File: config.mk
export PLATFORM = asap7
export DESIGN_NAME = mem_arbiter
export DESIGN_NICKNAME = d
export VERILOG_FILES = /design/src/rtl/mem_arbiter_pkg.sv /design/src/rtl/mem_arbiter_rr_pick.sv /design/src/rtl/mem_arbiter.sv
export SDC_FILE = /design/constraint.sdc
export NUM_CORES = 1
export LEC_CHECK = 0
export BUFFER_PORTS_ARGS = -buffer_cell BUFx4_ASAP7_75t_R
export CORE_AREA = 1 1 14.1 14.3
export CORNER = BC
export DETAILED_ROUTE_END_ITERATION = 12
export DIE_AREA = 0 0 15.1 15.3
export GPL_TIMING_DRIVEN = 0
export PLACE_DENSITY_LB_ADDON = 0.3
export SETUP_SLACK_MARGIN = 5.0
export SKIP_LAST_GASP = 1
export SLEW_MARGIN = 15
export SYNTH_ARGS = -nofsm -noshare
export SYNTH_HDL_FRONTEND = slang
export SYNTH_HIERARCHICAL = 1
export SYNTH_MINIMUM_KEEP_SIZE = 0
export SYNTH_SLANG_ARGS = --single-unit
File: constraint.sdc
# times in ps, capacitances in fF
create_clock -name CLK -period 235 [get_ports CLK]
set_input_delay 35.25 -clock CLK [delete_from_list [all_inputs] [get_ports CLK]]
set_output_delay 35.25 -clock CLK [all_outputs]
set_load 1 [all_outputs]
File: src/rtl/mem_arbiter_pkg.sv
// Shared types for the memory-side arbiter: RAM handshake states, arbiter FSM
// states and the word/burst addressing constants.
package mem_arbiter_pkg;

  localparam int WORD_W       = 32;
  localparam int WORD_SEL_BIT = 2;

  typedef logic [WORD_W-1:0] word_t;

  typedef enum logic [1:0] {
    FREE   = 2'd0,
    BUSY   = 2'd1,
    ACCESS = 2'd2,
    ERROR  = 2'd3
  } ramstate_t;

  typedef enum logic [1:0] {
    IDLE   = 2'd0,
    DGRANT = 2'd1,
    IGRANT = 2'd2
  } arb_state_t;

  // A RAM transaction ends on ACCESS or ERROR; both release the requester.
  function automatic logic ram_finished(input ramstate_t s);
    return (s == ACCESS) || (s == ERROR);
  endfunction

endpackage

File: src/rtl/mem_arbiter_rr_pick.sv
// Round-robin picker: returns the first requesting index at or after start,
// wrapping modulo N.
module rr_pick #(
  parameter int N  = 2,
  parameter int PW = 1
) (
  input  logic [N-1:0]  req,
  input  logic [PW-1:0] start,
  output logic [PW-1:0] idx,
  output logic          valid
);

  function automatic logic [PW-1:0] slot(input int k);
    int s;
    s = int'(start) + k;
    if (s >= N) s = s - N;
    return PW'(s);
  endfunction

  // Scan from the farthest slot back to start so the closest requester wins.
  always_comb begin
    valid = 1'b0;
    idx   = '0;
    for (int k = N - 1; k >= 0; k--) begin
      if (req[slot(k)]) begin
        valid = 1'b1;
        idx   = slot(k);
      end
    end
  end

endmodule

File: src/rtl/mem_arbiter.sv
// Memory-side arbiter: merges per-CPU icache and dcache request streams onto
// one RAM port, locking a dcache grant across its two-word block burst.
module mem_arbiter
  import mem_arbiter_pkg::*;
#(
  parameter int CPUS    = 2,
  parameter int LAT_MAX = 15
) (
  input  logic                 CLK,
  input  logic                 RST,
  input  logic [CPUS-1:0]      iREN,
  input  word_t [CPUS-1:0]     iaddr,
  output logic [CPUS-1:0]      iwait,
  output word_t [CPUS-1:0]     iload,
  input  logic [CPUS-1:0]      dREN,
  input  logic [CPUS-1:0]      dWEN,
  input  word_t [CPUS-1:0]     daddr,
  input  word_t [CPUS-1:0]     dstore,
  output logic [CPUS-1:0]      dwait,
  output word_t [CPUS-1:0]     dload,
  output logic                 ramREN,
  output logic                 ramWEN,
  output word_t                ramaddr,
  output word_t                ramstore,
  input  word_t                ramload,
  input  ramstate_t            ramstate,
  output logic                 err,
  output arb_state_t           arb_state
);

  localparam int PTR_W = (CPUS > 1) ? $clog2(CPUS) : 1;
  localparam int WD_W  = $clog2(LAT_MAX + 1);
  localparam logic [WD_W-1:0] WD_MAX = WD_W'(LAT_MAX);

  // Cache handshake: a requester holds xREN/xWEN and its address until xwait
  // drops; the word moves in the cycle xwait is low, loads valid only then.

  arb_state_t       state;
  logic [PTR_W-1:0] owner;
  logic [PTR_W-1:0] rr_ptr;
  logic [WD_W-1:0]  wdog;

  logic [CPUS-1:0]  dreq;
  logic [PTR_W-1:0] d_idx, i_idx;
  logic             d_valid, i_valid;
  logic             own_dreq, own_ireq, own_req;
  logic             timeout, fault, done, last_word;
  logic [PTR_W-1:0] next_rr;

  assign dreq      = dREN | dWEN;
  assign arb_state = state;

  rr_pick #(.N(CPUS), .PW(PTR_W)) u_dpick (
    .req   (dreq),
    .start (rr_ptr),
    .idx   (d_idx),
    .valid (d_valid)
  );

  rr_pick #(.N(CPUS), .PW(PTR_W)) u_ipick (
    .req   (iREN),
    .start (rr_ptr),
    .idx   (i_idx),
    .valid (i_valid)
  );

  assign own_dreq  = dreq[owner];
  assign own_ireq  = iREN[owner];
  assign own_req   = (state == DGRANT) ? own_dreq :
                     (state == IGRANT) ? own_ireq : 1'b0;
  assign timeout   = (ramstate == BUSY) && (wdog == WD_MAX);
  assign fault     = (ramstate == ERROR) || timeout;
  assign done      = own_req && (ram_finished(ramstate) || timeout);
  assign last_word = daddr[owner][WORD_SEL_BIT];
  assign next_rr   = (owner == PTR_W'(CPUS - 1)) ? '0 : owner + PTR_W'(1);

  always_ff @(posedge CLK) begin
    if (RST) begin
      state  <= IDLE;
      owner  <= '0;
      rr_ptr <= '0;
      err    <= 1'b0;
      wdog   <= '0;
    end else begin
      if (done && fault) err <= 1'b1;

      // Only an unbroken run of BUSY cycles inside a live grant ages the watchdog.
      if (own_req && (ramstate == BUSY) && !done)
        wdog <= (wdog == WD_MAX) ? wdog : wdog + WD_W'(1);
      else
        wdog <= '0;

      case (state)
        IDLE: begin
          if (d_valid) begin
            state <= DGRANT;
            owner <= d_idx;
          end else if (i_valid) begin
            state <= IGRANT;
            owner <= i_idx;
          end
        end
        DGRANT: begin
          // Word0 completion keeps the lock so the burst's word1 follows directly.
          if (!own_dreq || (done && last_word)) begin
            state  <= IDLE;
            rr_ptr <= next_rr;
          end
        end
        IGRANT: begin
          if (!own_ireq || done) begin
            state  <= IDLE;
            rr_ptr <= next_rr;
          end
        end
        default: state <= IDLE;
      endcase
    end
  end

  always_comb begin
    iwait    = '1;
    dwait    = '1;
    iload    = '0;
    dload    = '0;
    ramREN   = 1'b0;
    ramWEN   = 1'b0;
    ramaddr  = '0;
    ramstore = '0;
    case (state)
      DGRANT: begin
        if (own_dreq) begin
          ramWEN   = dWEN[owner];
          ramREN   = dREN[owner] & ~dWEN[owner];
          ramaddr  = daddr[owner];
          ramstore = dstore[owner];
          if (done) begin
            dwait[owner] = 1'b0;
            dload[owner] = fault ? '0 : ramload;
          end
        end
      end
      IGRANT: begin
        if (own_ireq) begin
          ramREN  = 1'b1;
          ramaddr = iaddr[owner];
          if (done) begin
            iwait[owner] = 1'b0;
            iload[owner] = fault ? '0 : ramload;
          end
        end
      end
      default: ;
    endcase
  end

endmodule

File: asap7_excerpts/config.mk
# From asap7/config.mk (excerpt)
# The design's config.mk overrides what is set with ?=.
export DONT_USE_CELLS          = *x1p*_ASAP7* *xp*_ASAP7*
export DONT_USE_CELLS          += SDF* ICG*
export IO_PLACER_H             ?= M4
export IO_PLACER_V             ?= M5
export MIN_ROUTING_LAYER       ?= M2
export MIN_CLK_ROUTING_LAYER   ?= M4
export MAX_ROUTING_LAYER       ?= M7
File: asap7_excerpts/tech.lef
# From asap7/lef/asap7_tech_1x_201209.lef (excerpt)
LAYER M1
  TYPE ROUTING ;
  DIRECTION VERTICAL ;
  PITCH 0.036 ;
  WIDTH 0.018 ;
END M1
LAYER M2
  TYPE ROUTING ;
  DIRECTION HORIZONTAL ;
  WIDTH 0.018 ;
  PITCH 0.045 0.036 ;
END M2
LAYER M3
  TYPE ROUTING ;
  DIRECTION VERTICAL ;
  PITCH 0.036 ;
  WIDTH 0.018 ;
END M3
LAYER M4
  TYPE ROUTING ;
  DIRECTION HORIZONTAL ;
  PITCH 0.048 ;
  WIDTH 0.024 ;
END M4
LAYER M5
  TYPE ROUTING ;
  DIRECTION VERTICAL ;
  PITCH 0.048 ;
  WIDTH 0.024 ;
END M5
LAYER M6
  TYPE ROUTING ;
  DIRECTION HORIZONTAL ;
  PITCH 0.064 ;
  WIDTH 0.032 ;
END M6
LAYER M7
  TYPE ROUTING ;
  DIRECTION VERTICAL ;
  PITCH 0.064 ;
  WIDTH 0.032 ;
  TYPE ROUTING ;
  DIRECTION VERTICAL ;
END M7
# From asap7/lef/asap7sc7p5t_28_R_1x_220121a.lef (excerpt)
SITE asap7sc7p5t
  CLASS CORE ;
  SIZE 0.054 BY 0.270 ;
END asap7sc7p5t
File: asap7_excerpts/setRC.tcl
# From asap7/setRC.tcl (excerpt)
# Resistance in kohm and capacitance in fF, per um of wire. Final timing uses extracted values instead.
set_layer_rc -layer M2 -resistance 4.62311E-02 -capacitance 1.84542E-01
set_layer_rc -layer M3 -resistance 3.63251E-02 -capacitance 1.53955E-01
set_layer_rc -layer M4 -resistance 2.03083E-02 -capacitance 1.89434E-01
set_layer_rc -layer M5 -resistance 1.93005E-02 -capacitance 1.71593E-01
set_layer_rc -layer M6 -resistance 1.18619E-02 -capacitance 1.76146E-01
set_layer_rc -layer M7 -resistance 1.25311E-02 -capacitance 1.47030E-01
set_wire_rc -signal -resistance 3.23151E-02 -capacitance 1.73323E-01
set_wire_rc -clock -resistance 5.13971E-02 -capacitance 1.44549E-01
File: asap7_excerpts/cells.lib
/* Parts of the Liberty data used for synthesis and timing (excerpt, values as in the source).
   Cells: for some kinds of gate, the type with the most instances after synthesis of run 1. It also
   covers part of the worst setup path after layout of run 1. Some of that path's arcs have their
   delay table, with only the index points near the path's slews and loads. All files have the units
   and conditions of the first. Other cells, attributes and tables are omitted. */
/* asap7/lib/NLDM/asap7sc7p5t_AO_RVT_FF_nldm_211120.lib.gz */
library (asap7sc7p5t_AO_RVT_FF_nldm_211120) {
  delay_model : table_lookup;
  capacitive_load_unit (1,ff);
  leakage_power_unit : "1pW";
  time_unit : "1ps";
  voltage_unit : "1V";
  input_threshold_pct_fall : 50;
  input_threshold_pct_rise : 50;
  nom_temperature : 0;
  nom_voltage : 0.77;
  output_threshold_pct_fall : 50;
  output_threshold_pct_rise : 50;
  slew_lower_threshold_pct_fall : 10;
  slew_lower_threshold_pct_rise : 10;
  slew_upper_threshold_pct_fall : 90;
  slew_upper_threshold_pct_rise : 90;
  operating_conditions (PVT_0P77V_0C) {
    process : 1;
    temperature : 0;
    voltage : 0.77;
  }
  cell (AO21x1_ASAP7_75t_R) {
    area : 0.08748;
    leakage_power () {
      value : 82.0151;
    }
    pin (Y) {
      direction : output;
      function : "(A1 * A2) + (B)";
    }
    pin (A1) {
      direction : input;
      capacitance : 0.620008;
    }
    pin (A2) {
      direction : input;
      capacitance : 0.634173;
    }
    pin (B) {
      direction : input;
      capacitance : 0.634463;
    }
  }
}
/* asap7/lib/NLDM/asap7sc7p5t_INVBUF_RVT_FF_nldm_220122.lib.gz */
library (asap7sc7p5t_INVBUF_RVT_FF_nldm_211120) {
  lu_table_template (delay_template_7x7_x1) {
    variable_1 : input_net_transition;
    variable_2 : total_output_net_capacitance;
  }
  cell (BUFx2_ASAP7_75t_R) {
    area : 0.0729;
    leakage_power () {
      value : 86.9786;
    }
    pin (Y) {
      direction : output;
      function : "A";
    }
    pin (A) {
      direction : input;
      capacitance : 0.577042;
    }
  }
  cell (BUFx6f_ASAP7_75t_R) {
    area : 0.1458;
    pin (Y) {
      direction : output;
      function : "A";
      timing () {
        related_pin : "A";
        timing_sense : positive_unate;
        timing_type : combinational;
        cell_rise (delay_template_7x7_x1) {
          index_1 ("5, 10, 20");
          index_2 ("2.88, 5.76, 11.52");
          values ( \
            "11.1796, 12.8783, 15.8158", \
            "12.7552, 14.4453, 17.3573", \
            "15.2904, 17.0001, 19.9247" \
          );
        }
      }
    }
    pin (A) {
      direction : input;
      capacitance : 1.33316;
    }
  }
  cell (INVx1_ASAP7_75t_R) {
    area : 0.04374;
    leakage_power () {
      value : 32.6162;
    }
    pin (Y) {
      direction : output;
      function : "!A";
    }
    pin (A) {
      direction : input;
      capacitance : 0.683716;
    }
  }
}
/* asap7/lib/NLDM/asap7sc7p5t_OA_RVT_FF_nldm_211120.lib.gz */
library (asap7sc7p5t_OA_RVT_FF_nldm_211120) {
  lu_table_template (delay_template_7x7_x1) {
    variable_1 : input_net_transition;
    variable_2 : total_output_net_capacitance;
  }
  cell (OAI21x1_ASAP7_75t_R) {
    area : 0.11664;
    pin (Y) {
      direction : output;
      function : "(!A1 * !A2) + (!B)";
      timing () {
        related_pin : "A2";
        timing_sense : negative_unate;
        timing_type : combinational;
        cell_rise (delay_template_7x7_x1) {
          index_1 ("20, 40");
          index_2 ("2.88, 5.76, 11.52");
          values ( \
            "16.8088, 24.1873, 38.8103", \
            "20.5735, 28.794, 43.4584" \
          );
        }
      }
    }
    pin (A1) {
      direction : input;
      capacitance : 1.23921;
    }
    pin (A2) {
      direction : input;
      capacitance : 1.07892;
    }
    pin (B) {
      direction : input;
      capacitance : 1.37889;
    }
  }
}
/* asap7/lib/NLDM/asap7sc7p5t_SIMPLE_RVT_FF_nldm_211120.lib.gz */
library (asap7sc7p5t_SIMPLE_RVT_FF_nldm_250407) {
  lu_table_template (delay_template_7x7) {
    variable_1 : input_net_transition;
    variable_2 : total_output_net_capacitance;
  }
  cell (AND2x2_ASAP7_75t_R) {
    area : 0.08748;
    cell_leakage_power : 91.3895;
    leakage_power () {
      value : 91.3895;
    }
    pin (Y) {
      direction : output;
      function : "(A * B)";
    }
    pin (A) {
      direction : input;
      capacitance : 0.565527;
    }
    pin (B) {
      direction : input;
      capacitance : 0.577011;
    }
  }
  cell (AND3x4_ASAP7_75t_R) {
    area : 0.20412;
    pin (Y) {
      direction : output;
      function : "(A * B * C)";
      timing () {
        related_pin : "A";
        timing_sense : positive_unate;
        timing_type : combinational;
        cell_rise (delay_template_7x7) {
          index_1 ("10, 20");
          index_2 ("2.88, 5.76");
          values ( \
            "20.2761, 23.2272", \
            "23.0439, 25.983" \
          );
        }
      }
    }
    pin (A) {
      direction : input;
      capacitance : 1.08526;
    }
    pin (B) {
      direction : input;
      capacitance : 1.04071;
    }
    pin (C) {
      direction : input;
      capacitance : 1.07619;
    }
  }
  cell (AND4x2_ASAP7_75t_R) {
    area : 0.11664;
    pin (Y) {
      direction : output;
      function : "(A * B * C * D)";
      timing () {
        related_pin : "D";
        timing_sense : positive_unate;
        timing_type : combinational;
        cell_rise (delay_template_7x7) {
          index_1 ("10, 20, 40");
          index_2 ("1.44, 2.88");
          values ( \
            "26.9154, 30.1883", \
            "27.9629, 31.232", \
            "29.6108, 32.9151" \
          );
        }
      }
    }
    pin (A) {
      direction : input;
      capacitance : 0.656848;
    }
    pin (B) {
      direction : input;
      capacitance : 0.613642;
    }
    pin (C) {
      direction : input;
      capacitance : 0.611367;
    }
    pin (D) {
      direction : input;
      capacitance : 0.629098;
    }
  }
  cell (OR4x1_ASAP7_75t_R) {
    area : 0.10206;
    pin (Y) {
      direction : output;
      function : "(A) + (B) + (C) + (D)";
      timing () {
        related_pin : "D";
        timing_sense : positive_unate;
        timing_type : combinational;
        cell_fall (delay_template_7x7) {
          index_1 ("5, 10, 20");
          index_2 ("2.88, 5.76");
          values ( \
            "33.0621, 40.9857", \
            "33.85, 41.7729", \
            "35.3639, 43.2724" \
          );
        }
      }
    }
    pin (A) {
      direction : input;
      capacitance : 0.65693;
    }
    pin (B) {
      direction : input;
      capacitance : 0.613645;
    }
    pin (C) {
      direction : input;
      capacitance : 0.612334;
    }
    pin (D) {
      direction : input;
      capacitance : 0.630443;
    }
  }
}
/* asap7/lib/NLDM/asap7sc7p5t_SEQ_RVT_FF_nldm_220123.lib */
library (asap7sc7p5t_SEQ_RVT_FF_nldm_220123) {
  lu_table_template (delay_template_7x7) {
    variable_1 : input_net_transition;
    variable_2 : total_output_net_capacitance;
  }
  cell (DFFHQNx2_ASAP7_75t_R) {
    area : 0.30618;
    pin (QN) {
      direction : output;
      function : "IQN";
      timing () {
        related_pin : "CLK";
        timing_sense : non_unate;
        timing_type : rising_edge;
        cell_fall (delay_template_7x7) {
          index_1 ("10, 20");
          index_2 ("1.44, 2.88");
          values ( \
            "41.4538, 45.5373", \
            "44.188, 48.2708" \
          );
        }
      }
    }
    pin (CLK) {
      direction : input;
      capacitance : 0.521959;
    }
    pin (D) {
      direction : input;
      capacitance : 0.621553;
    }
    ff (IQN,IQNN) {
      clocked_on : "CLK";
      next_state : "!D";
    }
  }
}
After elaboration in Yosys (flattened, before gate mapping)
Index checks and enable logic that the tools add are counted.

word-level totals
  output and inout bits = 201
  input bits = 234
  word-level logic and storage cells = 123
  bits in registers = 9

cells by class
  eq/ne operators = 9
  mux-type cells = 70
  magnitude comparators = 6
  reductions and logical operators = 22
  bitwise operators = 6
  add/subtract/negate cells = 5

operators with widths
  kind                                                                count
  2-to-1 mux 32 bit                                                   12
  2-to-1 mux 64 bit                                                   5
  AND 64 bit                                                          1
  one-hot mux 32 bit (2 select lines)                                 1
  2-to-1 mux 1 bit                                                    38
  demux 32 bit (select 1 bit)                                         1
  2-to-1 mux 2 bit                                                    9
  logical AND 1 bit                                                   7
  equality test 2 bit (second input constant)                         3
  < comparator 1 x 2 -> 1 bit (second input constant)                 3
  one-hot mux 2 bit (3 select lines)                                  1
  AND reduction 3 bit                                                 2
  logical OR 1 bit                                                    5
  adder 4 x 1 -> 4 bit (second input constant)                        1
  equality test 2 x 1 -> 1 bit (second input constant)                2
  equality test 4 bit (second input constant)                         1
  inequality test 2 x 1 -> 1 bit (second input constant)              2
  one-hot mux 1 bit (2 select lines)                                  2
  nonzero test 2 bit                                                  2
  logical NOT 1 bit                                                   3
  inequality test 3 bit (second input constant)                       1
  adder 1 x 1 -> 2 bit (second input constant)                        1
  greater-or-equal comparator 1 x 2 -> 1 bit (second input constant)  1
  greater-or-equal comparator 2 bit (second input constant)           1
  other kinds (11)                                                    13

Depth between registers and ports, before layout
Gate-level depths: netlist of run 1.

  word-level depth = 10
  gate-level depth with buffers = 6
  depth with buffers taken out = 6

Modules after synthesis
The synthesis of run 1 kept the hierarchy.

by module, submodules not included
  module       cells an instance  times used  seq. area each (µm²)  area each (µm²)
  mem_arbiter  533                1           2.624                 49.689
  rr_pick      3                  2           0.000                 0.248

Worst setup path before layout of run 1
Ideal clock, no wire load.

  kind = register -> output
  start point = register wdog[1]
  end point = output dload[23] (netlist bit)
  required time = 199.8 ps
  buffers on the path = 1
  cell stages (with the launch flop) = 6
  slack = 16.6 ps
  arrival time = 183.1 ps
  cells stage by stage = DFFHQNx1 OR4x1 OAI21x1 AND4x2 BUFx6f AND3x2

RTL lines
  element                 RTL line           source
  from (decl)             mem_arbiter.sv:41  logic [WD_W-1:0] wdog;
  from (signal assigned)  mem_arbiter.sv:89  wdog <= (wdog == WD_MAX) ? wdog : wdog + WD_W'(1);
  to (decl)               mem_arbiter.sv:20  output word_t [CPUS-1:0] dload,

The excerpt's cells in the synthesized netlist of run 1
cells by type
  cell                           count  area (µm²)
  AND2x2                         107    9.360
  AO21x1                         102    8.923
  BUFx2                          51     3.718
  INVx1                          17     0.744
  BUFx6f                         6      0.875
  AND4x2                         2      0.233
  OAI21x1                        2      0.233
  OR4x1                          1      0.102
  types not in the excerpt (15)  251    25.996
  all cells                      539    50.184

Slew, load and delay along the final worst setup path of run 1
With extracted wires. A load is pins plus wire; the timer also models wire resistance, so a delay can differ from the table's value at that load.

launch
  kind = register -> output
  clock arrival at the launching flip-flop = 35.7 ps

arcs
  cell      pins     transitions  input wire delay (ps)  input slew (ps)  fanout  output load (fF)  arc delay (ps)  output arrival (ps)
  DFFHQNx2  CLK->QN  rise->fall   0.0                    12.0             2       1.50              42.1            77.8
  OR4x1     D->Y     fall->fall   0.2                    16.2             3       3.05              35.1            113.1
  OAI21x1   A2->Y    fall->rise   0.3                    22.2             5       4.31              20.7            134.1
  AND4x2    D->Y     rise->rise   0.3                    32.1             2       2.83              32.0            166.4
  BUFx6f    A->Y     rise->rise   0.3                    16.6             6       8.36              16.6            183.3
  BUFx6f    A->Y     rise->rise   2.0                    14.2             5       6.85              15.4            200.7
  AND3x4    A->Y     rise->rise   1.2                    11.7             1       2.21              20.0            221.9
  BUFx6f    A->Y     rise->rise   0.4                    9.8              1       1.31              11.8            234.0

at the end point
  arrival time = 234.1 ps
  required time = 199.8 ps
  slack = -34.4 ps

==> flow_summary_export.csv, run 1 <==
group,metric,value,unit
run_status,status,"finished, violations left",
run_status,failed_checks,"negative setup slack",
drt,routed-wl-m4,533,um
cells_and_area,n_antenna_cell,0,
yosys,ys_warn_count,34,
timing,tightest_slew,43.97,ps
place,placedCellCount,1069,
die,coreArea,169.4,um^2
timing,timing.setup.tns,-4334,ps
place,place_area,97.28,um^2
clock_tree,clkSinkCount,9,
grt,grt_use_total,13.61,%
timing,final-setup-viol-count,197,
worst_setup_path,arrival,234,ps
power,seqPwrFrac,7.0,%
drt,routed_wl,2799,um
yosys,synth_area,50.18,um^2
drt,firstDrtPassIters,4,
worst_setup_path,path_max_fanout,6,
die,ios,435,
power,power_leakage,96.67,nW
cells_and_area,stdcell_area,112.6,um^2
yosys,synth_cell_type_count,23,
power,p_int,0.6551,mW
timing,maxClockFrequency,3712,MHz
worst_setup_path,start_kind,"register",
grt,grt_pass1_vias,7156,
drt,wl_per_cell,2.499,um
worst_setup_path,cpMaxStageDelayCell,"DFFHQNx2",
clock_tree,cts_buffers,3,
drt,dr_wl_m3,1195,um
grt,overflow,0,
cells_and_area,syn_to_final_growth,124.3,%
cells_and_area,drive_gt1_share,73.83,%
timing,slew_headroom,86.26,%
power,clockPowerShare,8.2,%
power,p_per_area,8779,nW/um^2
die,dieHeight,15.30,um
drt,drc,0,
cells_and_area,final_cells,1120,
hold_path,hold_class,"input pin to register",
yosys,synthTopCellsByArea,"AND2x2 19%, AND3x1 18%, AO21x1 18%, AND3x2 12%, AO32x1 7.9%",
grt,grt_max_degree,11,
die,rows,48,
yosys,synth_largest_area_cell,"AND2x2",
clock_tree,htree_levels,1,
timing,rsz0062_at_grt,"true",
drt,detail-route-antenna-nets,0,
worst_setup_path,crit_type,"register to output pin",
clock_tree,cts_buffer_depth,2,
yosys,yosysSeqAreaShare,5.230,%
place,dp_hpwl,2260,um
worst_setup_path,cp-end-kind,"output pin",
worst_setup_path,worst_ep_required_time,200,ps
timing,finalCritPeriodShare,114.6,%
yosys,syn_area_per_cell,0.09311,um^2
power,p_comb_share,84.8,%
drt,viasPerCell,6.699,
clock_tree,clock-root-buffer,"BUFx4",
place,port_buffers,434,
timing,clock_skew,1.744,ps
grt,grt_pass1_wl,3972,um
die,initial_utilization,29.63,%
timing,finalHoldViolations,0,
die,die_x,15.10,um
power,p_sw_share,33.71,%
drt,wl_m2,817,um
place,post-place-ws,-14.97,ps
cells_and_area,fin_util,66.48,%
flow_run,drv_cap,0,
clock_tree,clkSlewWorstSetupHoldPaths,12,ps
power,switching_power,0.3331,mW
yosys,synth_top_area_share,18.65,%
timing,min_period,269.4,ps
drt,vias,7503,
yosys,syn_inst,539,
worst_setup_path,crit_top_cell,"BUFx6f",
worst_setup_path,crit_chain,"OR4x1 > OAI21x1 > AND4x2 > BUFx6f > BUFx6f > AND3x4 > BUFx6f",
die,dieArea,231.0,um^2
clock_tree,cts_tree,"done",
clock_tree,clk_latency,36,ps
yosys,ys_seq_elements,9,
timing,layout_setup_ws,-34.40,ps
worst_setup_path,cpPeakStageDelay,42,ps
drt,drtIter0Drc,139,
power,vdd_drop_max,1.910,mV
place,routabilityCongestion,0.6195,
timing,drv_slew,0,
cells_and_area,nets,1259,
yosys,syn-num-nets,773,
## what timing repair did
item | CTS | global route
pin swaps | 40 | 51
endpoints found under the setup margin | 198 | 198
resized for setup | 227 | 109
setup buffers | 29 | 6
hold buffers | 0 | 0
gates cloned | 13 | 3
## stage by stage
| stage | hold slack [ps] | power, mW |
|---|---|---|
| after detailed placement | 46.12 | 0.7770 |
| after global placement | 46.09 | 0.7758 |
| after floorplan | 47.29 | 0.4734 |
| after CTS | 31.53 | 0.9598 |
| after global routing | 33.28 | 1.019 |
| final | 31.55 | 0.9884 |
## state kept, by name (all words and copies together) (netlist names)
| register | count |
|---|---|
| rr_ptr | 1 |
| arb_state | 2 |
| owner | 1 |
| wdog | 4 |
| err | 1 |
## cell usage in the layout (no fill, tap or decap), types with 2 or more instances in the layout
master and count:
AO21x1 101, AND3x2 30, AND2x2 103, INVx2 4, INVx3 2, AND2x4 5, OR3x1 3, INVx1 14
AO32x1 34, NAND2x1 4, DFFHQNx1 2, BUFx12f 10, BUFx2 19, AND3x1 104, OA211x2 7, OA21x2 7
BUFx3 39, AND4x2 2, BUFx6f 65, OR2x2 7, AND3x4 32, BUFx4f 107, OAI21x1 2, DFFHQNx2 7
BUFx4 307
## power groups by stage
| stage | clock network (mW) | registers, mW | logic, mW |
|---|---|---|---|
| 2_1_floorplan | 0 | 0.0702 | 0.403 |
| 4_1_cts | 0.0812 | 0.0691 | 0.810 |
| 6_report | 0.0812 | 0.0692 | 0.838 |
| 3_3_place_gp | 0 | 0.0709 | 0.705 |
| 5_1_grt | 0.0832 | 0.0693 | 0.866 |
| 3_5_place_dp | 0 | 0.0710 | 0.706 |
## kinds of logic (layout without fill, tap and decap cells)
logic type | Yosys count | after routing | synth area share, %
DFF | 9 | 9 | 5.230
and+or+nand+nor | 292 | 293 | 52.82
xor gates and xnor gates | 1 | 1 | 0.3196
AOI/OAI and AO/OA | 153 | 153 | 29.43
buffers and inverters | 84 | 568 | 12.20
## layout make-up
class	instances	area, um^2
Multi-Input combinational cell	447	45.13
Buffer	62	7.086
Fill cell	898	56.77
Clock buffer	4	0.5395
Timing Repair Buffer	482	53.32
Tap cell	96	2.799
Inverter	20	0.9914
Sequential cell	9	2.726
## routing by layer
layer / GRT usage (%) / part of all wire [%]
M7: 0 / 0
M6: 0 / 0
M5: 6.961 / 9.0
M4: 10.01 / 19
M3: 25.49 / 43
M2: 24.73 / 29
## final timing paths
| check | start | end | slack [ps] | cells past startpoint |
|---|---|---|---|---|
| hold / removal | RST | err$_SDFFE_PP0P_ | 32 | 3 |
| setup / recovery | wdog[3]$_SDFFE_PP0N_ | iload[41] | -34 | 7 |
| setup reg to reg | owner$_SDFFE_PP0P_ | wdog[2]$_SDFFE_PP0N_ | 15 | 9 |
| hold reg to reg | err$_SDFFE_PP0P_ | err$_SDFFE_PP0P_ | 47 | 2 |
## critical path, delay by kind of cell, from the launching register on
family	cells	cell delay (ps)
compound gates	1	21
buf+inv	3	44
flops	1	42
simple gates	3	87
## Yosys cell counts, drive strengths merged
library cell,count
AND2,107
OA21,7
OR2,7
BUF,64
OR4,1
AND4,3
INV,20
OAI21,2
AO32,34
OA211,7
DFFHQN,9
OR3,3
NAND2,4
XNOR2,1
NOR2,1
AO21,102
AOI21,1
AND3,166
Note: power is estimated with default switching activity, not from simulation.
==> inputs of run 2 (changes only) <==
==> constraint.sdc (replaced) <==
# times in ps, capacitances in fF
create_clock -name CLK -period 235 [get_ports CLK]
set_input_delay 35.25 -clock CLK [delete_from_list [all_inputs] [get_ports CLK]]
set_output_delay 35.25 -clock CLK [all_outputs]
set_load 5 [all_outputs]
==> flow_summary_export.csv, run 2 (synthesis results as in run 1) <==
group,metric,value,unit
run_status,status,"finished, violations left",
run_status,failed_checks,"negative setup slack",
power,vdd_drop_max,2.499,mV
clock_tree,clk_latency,36,ps
clock_tree,postCtsHoldBufs,0,
timing,finalHoldViolations,0,
grt,grt_pass1_vias,7458,
drt,firstDrtPassIters,4,
cells_and_area,n_antenna_cell,0,
place,dp_hpwl,2306,um
drt,vias,7834,
die,die_x,15.10,um
cells_and_area,fin_util,73.17,%
cells_and_area,max_flop_register,"wdog",
clock_tree,cts_tree,"done",
drt,routed_wl,3116,um
timing,min_period,274.4,ps
drt,drc,0,
power,p_per_area,10240,nW/um^2
timing,final-setup-viol-count,198,
timing,layout_setup_ws,-39.45,ps
timing,clock_skew,1.661,ps
clock_tree,clock-root-buffer,"BUFx4",
power,power_leakage,118.7,nW
timing,tightest_slew,38.87,ps
grt,overflow,0,
drt,viasPerCell,6.988,
cells_and_area,fill_cells,697,
cells_and_area,nets,1260,
cells_and_area,largest_reg_flops,4,
die,rows,48,
die,initial_utilization,29.63,%
clock_tree,cts_buffers,3,
worst_setup_path,worst_ep_required_time,200,ps
cells_and_area,final_cell_mix,"272 x BUFx4, 190 x BUFx6f, 103 x AND3x1, 101 x AO21x1, 84 x AND2x4",
drt,wl_per_cell,2.780,um
timing,finalCritPeriodShare,116.8,%
worst_setup_path,start_kind,"register",
worst_setup_path,cp-end-kind,"output pin",
place,place_area,97.29,um^2
clock_tree,clkSlewWorstSetupHoldPaths,10,ps
die,ios,435,
cells_and_area,final_common_cell,"BUFx4",
flow_run,drv_cap,0,
clock_tree,htree_levels,1,
clock_tree,cts_buffer_depth,2,
die,coreArea,169.4,um^2
place,port_buffers,434,
timing,slew_headroom,87.85,%
cells_and_area,stdcell_area,123.9,um^2
worst_setup_path,r2r_setup_slack,37,ps
place,routabilityCongestion,0.6154,
hold_path,hold_class,"input pin to register",
grt,grt_pass1_wl,4287,um
die,dieHeight,15.30,um
drt,detail-route-antenna-nets,0,
timing,maxClockFrequency,3644,MHz
worst_setup_path,path_max_fanout,8,
cells_and_area,syn_to_final_growth,147.0,%
timing,rsz0062_at_grt,"true",
worst_setup_path,arrival,239,ps
grt,grt_max_degree,11,
timing,drv_slew,0,
cells_and_area,drive_gt1_share,74.24,%
grt,grt_use_total,14.80,%
clock_tree,clkSinkCount,9,
drt,drtIter0Drc,192,
worst_setup_path,crit_type,"register to output pin",
die,dieArea,231.0,um^2
place,post-place-ws,-20.44,ps
[run 2: cell count changes in the layout (fill, tap and decap cells not counted), moves of 3 or more]
| cell | change |
|---|---|
| BUFx6f | +125 |
| BUFx4f | -100 |
| AND2x2 | -79 |
| AND2x4 | +79 |
| BUFx4 | -35 |
| BUFx12f | +17 |
| BUFx3 | -15 |
| BUFx2 | +9 |
| INVx2 | +3 |
[run 2: final timing paths]
kind | from | end | cells after the start
max | wdog[0]$_SDFFE_PP0N_ | dload[36] | 7
min | RST | err$_SDFFE_PP0P_ | 3
max reg2reg | owner$_SDFFE_PP0P_ | arb_state[1]$_SDFFE_PP0P_ | 6
min reg2reg | err$_SDFFE_PP0P_ | err$_SDFFE_PP0P_ | 2
[run 2: stage by stage]
stage          TNS, ps  total power, mW  hold WS, ps  std cells
2_1_floorplan        0           0.5652        47.29        539
3_3_place_gp     -1853           0.8690        46.31       1069
3_5_place_dp     -1857           0.8722        46.08       1069
4_1_cts          -6176            1.190        31.75       1112
5_1_grt          -6557            1.295        33.27       1121
6_report         -5800            1.269        32.19       1121
[run 2: final cells by class]
type	count	area [um^2]	share of cell area, %
well taps	96	2.799	2.259
repair buffers	484	59.65	48.13
multi-input cells	447	49.66	40.07
clock buffers	4	0.5395	0.4353
flip-flops and latches	9	2.726	2.200
plain buffers	61	7.552	6.094
inverters	20	1.006	0.8118
[run 2: layer usage]
metal	wire length, um	vias to the layer above	global-route usage [%]
M3	1393	782	29.20
M6	0	0	0
M1	-	2910	-
M2	915	3935	25.46
M7	0	-	0
M5	251	0	6.438
M4	555	207	11.65
[run 2: power breakdown]
group          switching, mW  internal (mW)  total [mW]  leakage, nW
sequential           0.00403         0.0653      0.0693         1.77
combinational          0.451          0.667        1.12          116
clock                 0.0224         0.0588      0.0811        0.457
[run 2: critical path: stages, from the launching register on]
cell and delay [ps]:
DFFHQNx2 42, OR4x2 39, OAI21x1 15, BUFx3 18, AND3x4 27, BUFx6f 18, AND3x1 21, BUFx6f 16
[run 2: repair_timing]
action | CTS | global route
setup buffers | 21 | 9
pin swaps | 87 | 122
gates cloned | 19 | 5
endpoints found under the setup margin | 198 | 198
resized for setup | 411 | 207
==> inputs of run 3 (changes only) <==
--- a/config.mk
+++ b/config.mk
@@ -6,13 +6,13 @@
 export NUM_CORES = 1
 export LEC_CHECK = 0
 export BUFFER_PORTS_ARGS = -buffer_cell BUFx4_ASAP7_75t_R
-export CORE_AREA = 1 1 14.1 14.3
+export CORE_AREA = 1 1 14 14.2
 export CORNER = BC
 export DETAILED_ROUTE_END_ITERATION = 12
-export DIE_AREA = 0 0 15.1 15.3
+export DIE_AREA = 0 0 15 15.2
 export GPL_TIMING_DRIVEN = 0
 export PLACE_DENSITY_LB_ADDON = 0.3
-export SETUP_SLACK_MARGIN = 5.0
+export SETUP_SLACK_MARGIN = 15.0
 export SKIP_LAST_GASP = 1
 export SLEW_MARGIN = 15
 export SYNTH_ARGS = -nofsm -noshare
==> constraint.sdc (replaced) <==
# times in ps, capacitances in fF
create_clock -name CLK -period 345 [get_ports CLK]
set_input_delay 51.75 -clock CLK [delete_from_list [all_inputs] [get_ports CLK]]
set_output_delay 51.75 -clock CLK [all_outputs]
set_load 5 [all_outputs]
==> flow_summary_export.csv, run 3 (synthesis results as in run 1) <==
group,metric,value,unit
timing,tightest_slew,41.32,ps
cells_and_area,syn_to_final_growth,94.60,%
worst_setup_path,cp-end-kind,"output pin",
grt,overflow,0,
drt,detail-route-antenna-nets,0,
cells_and_area,max_flop_register,"wdog",
grt,grt_use_total,13.36,%
clock_tree,cts_buffers,3,
worst_setup_path,crit_type,"register to output pin",
flow_run,drv_cap,0,
cells_and_area,fill_cells,993,
worst_setup_path,start_kind,"register",
power,vdd_drop_max,1.457,mV
drt,firstDrtPassIters,4,
clock_tree,clk_latency,35,ps
power,p_per_area,6466,nW/um^2
hold_path,hold_class,"register to register",
timing,finalHoldViolations,0,
die,ios,435,
cells_and_area,n_antenna_cell,0,
die,coreArea,168.0,um^2
cells_and_area,seqCellArea,2.624,um^2
cells_and_area,drive_gt1_share,71.24,%
worst_setup_path,arrival,262,ps
place,routabilityCongestion,0.6195,
clock_tree,cts_tree,"done",
die,die_x,15,um
cells_and_area,stdcell_area,97.66,um^2
drt,drtIter0Drc,116,
die,rows,48,
drt,drc,0,
die,dieHeight,15.20,um
timing,drv_slew,0,
power,power_leakage,76.39,nW
cells_and_area,fin_util,58.14,%
clock_tree,cts_setup_buffers,0,
place,port_buffers,434,
cells_and_area,final_cell_mix,"437 x BUFx4, 107 x AND2x2, 106 x AND3x1, 102 x AO21x1, 60 x AND3x2",
clock_tree,htree_levels,1,
timing,clock_skew,0.8662,ps
clock_tree,clkSinkCount,9,
clock_tree,postCtsHoldBufs,0,
drt,routed_wl,2612,um
timing,rsz0062_at_grt,"false",
cells_and_area,nets,1212,
hold_path,min_path_cells,2,
grt,grt_max_degree,11,
timing,finalCritPeriodShare,90.93,%
timing,timing.setup.tns,0,ps
cells_and_area,largest_reg_flops,4,
clock_tree,cts_buffer_depth,2,
drt,routed-wl-m4,549,um
grt,grt_pass1_vias,6901,
timing,final-setup-viol-count,0,
clock_tree,clkSlewWorstSetupHoldPaths,11,ps
clock_tree,clock-root-buffer,"BUFx4",
timing,min_period,313.7,ps
cells_and_area,final_common_cell,"BUFx4",
place,dp_hpwl,2320,um
power,power,0.6314,mW
cells_and_area,final_cells,1073,
die,initial_utilization,29.88,%
clock_tree,post_cts_resized,0,
worst_setup_path,reg2reg_depth,5,
drt,viasPerCell,6.595,
drt,vias,7076,
grt,grt_pass1_wl,3871,um
drt,dr_wl_m3,1080,um
worst_setup_path,worst_ep_required_time,293,ps
run_status,status,"finished clean",
place,place_area,97.28,um^2
drt,wl_per_cell,2.434,um
drt,wl_m2,756,um
die,dieArea,228.0,um^2
cells_and_area,multi_input_area,41.44,um^2
timing,maxClockFrequency,3188,MHz
place,placedCellCount,1069,
worst_setup_path,path_max_fanout,10,
timing,slew_headroom,87.09,%
## run 3: stage by stage
step           setup WS (ps)  hold slack, ps
2_1_floorplan          97.88           51.72
3_3_place_gp           64.25           46.28
3_5_place_dp           64.34           46.45
4_1_cts                33.49           47.09
5_1_grt                25.58           48.16
6_report               31.31           46.78
## run 3: critical path, cell delays in order, from the launching register on
cell,delay [ps]
DFFHQNx1,51
OR4x1,42
OAI21x1,23
AND4x2,41
BUFx6f,21
AND3x2,22
BUFx4,22
## run 3: layout make-up
cell class	instances	area share, %
Sequential cell	9	2.687
Tap cell	96	2.867
Inverter	20	0.9406
Clock buffer	4	0.3882
Timing Repair Buffer	434	45.36
Buffer	64	5.330
Multi-Input combinational cell	446	42.43
## run 3: worst paths after layout
| path | from | end | slack, ps |
|---|---|---|---|
| setup / recovery | wdog[1]$_SDFFE_PP0N_ | dload[18] | 31 |
| hold / removal | err$_SDFFE_PP0P_ | err$_SDFFE_PP0P_ | 47 |
| setup reg to reg | wdog[1]$_SDFFE_PP0N_ | rr_ptr$_SDFFE_PP0P_ | 152 |
| hold reg to reg | err$_SDFFE_PP0P_ | err$_SDFFE_PP0P_ | 47 |
## run 3: layer usage
metal	global-route usage [%]	part of all wire, %
M7	0	0
M6	0	0
M5	6.268	8.6
M4	11.58	21
M3	24.68	41
M2	23.62	29
## run 3: power breakdown
| part | leakage (nW) | total, mW | switching, mW | internal, mW |
|---|---|---|---|---|
| Combinational | 74.7 | 0.546 | 0.245 | 0.301 |
| Sequential | 1.47 | 0.0472 | 0.00322 | 0.0440 |
| Clock | 0.272 | 0.0385 | 0.0141 | 0.0244 |
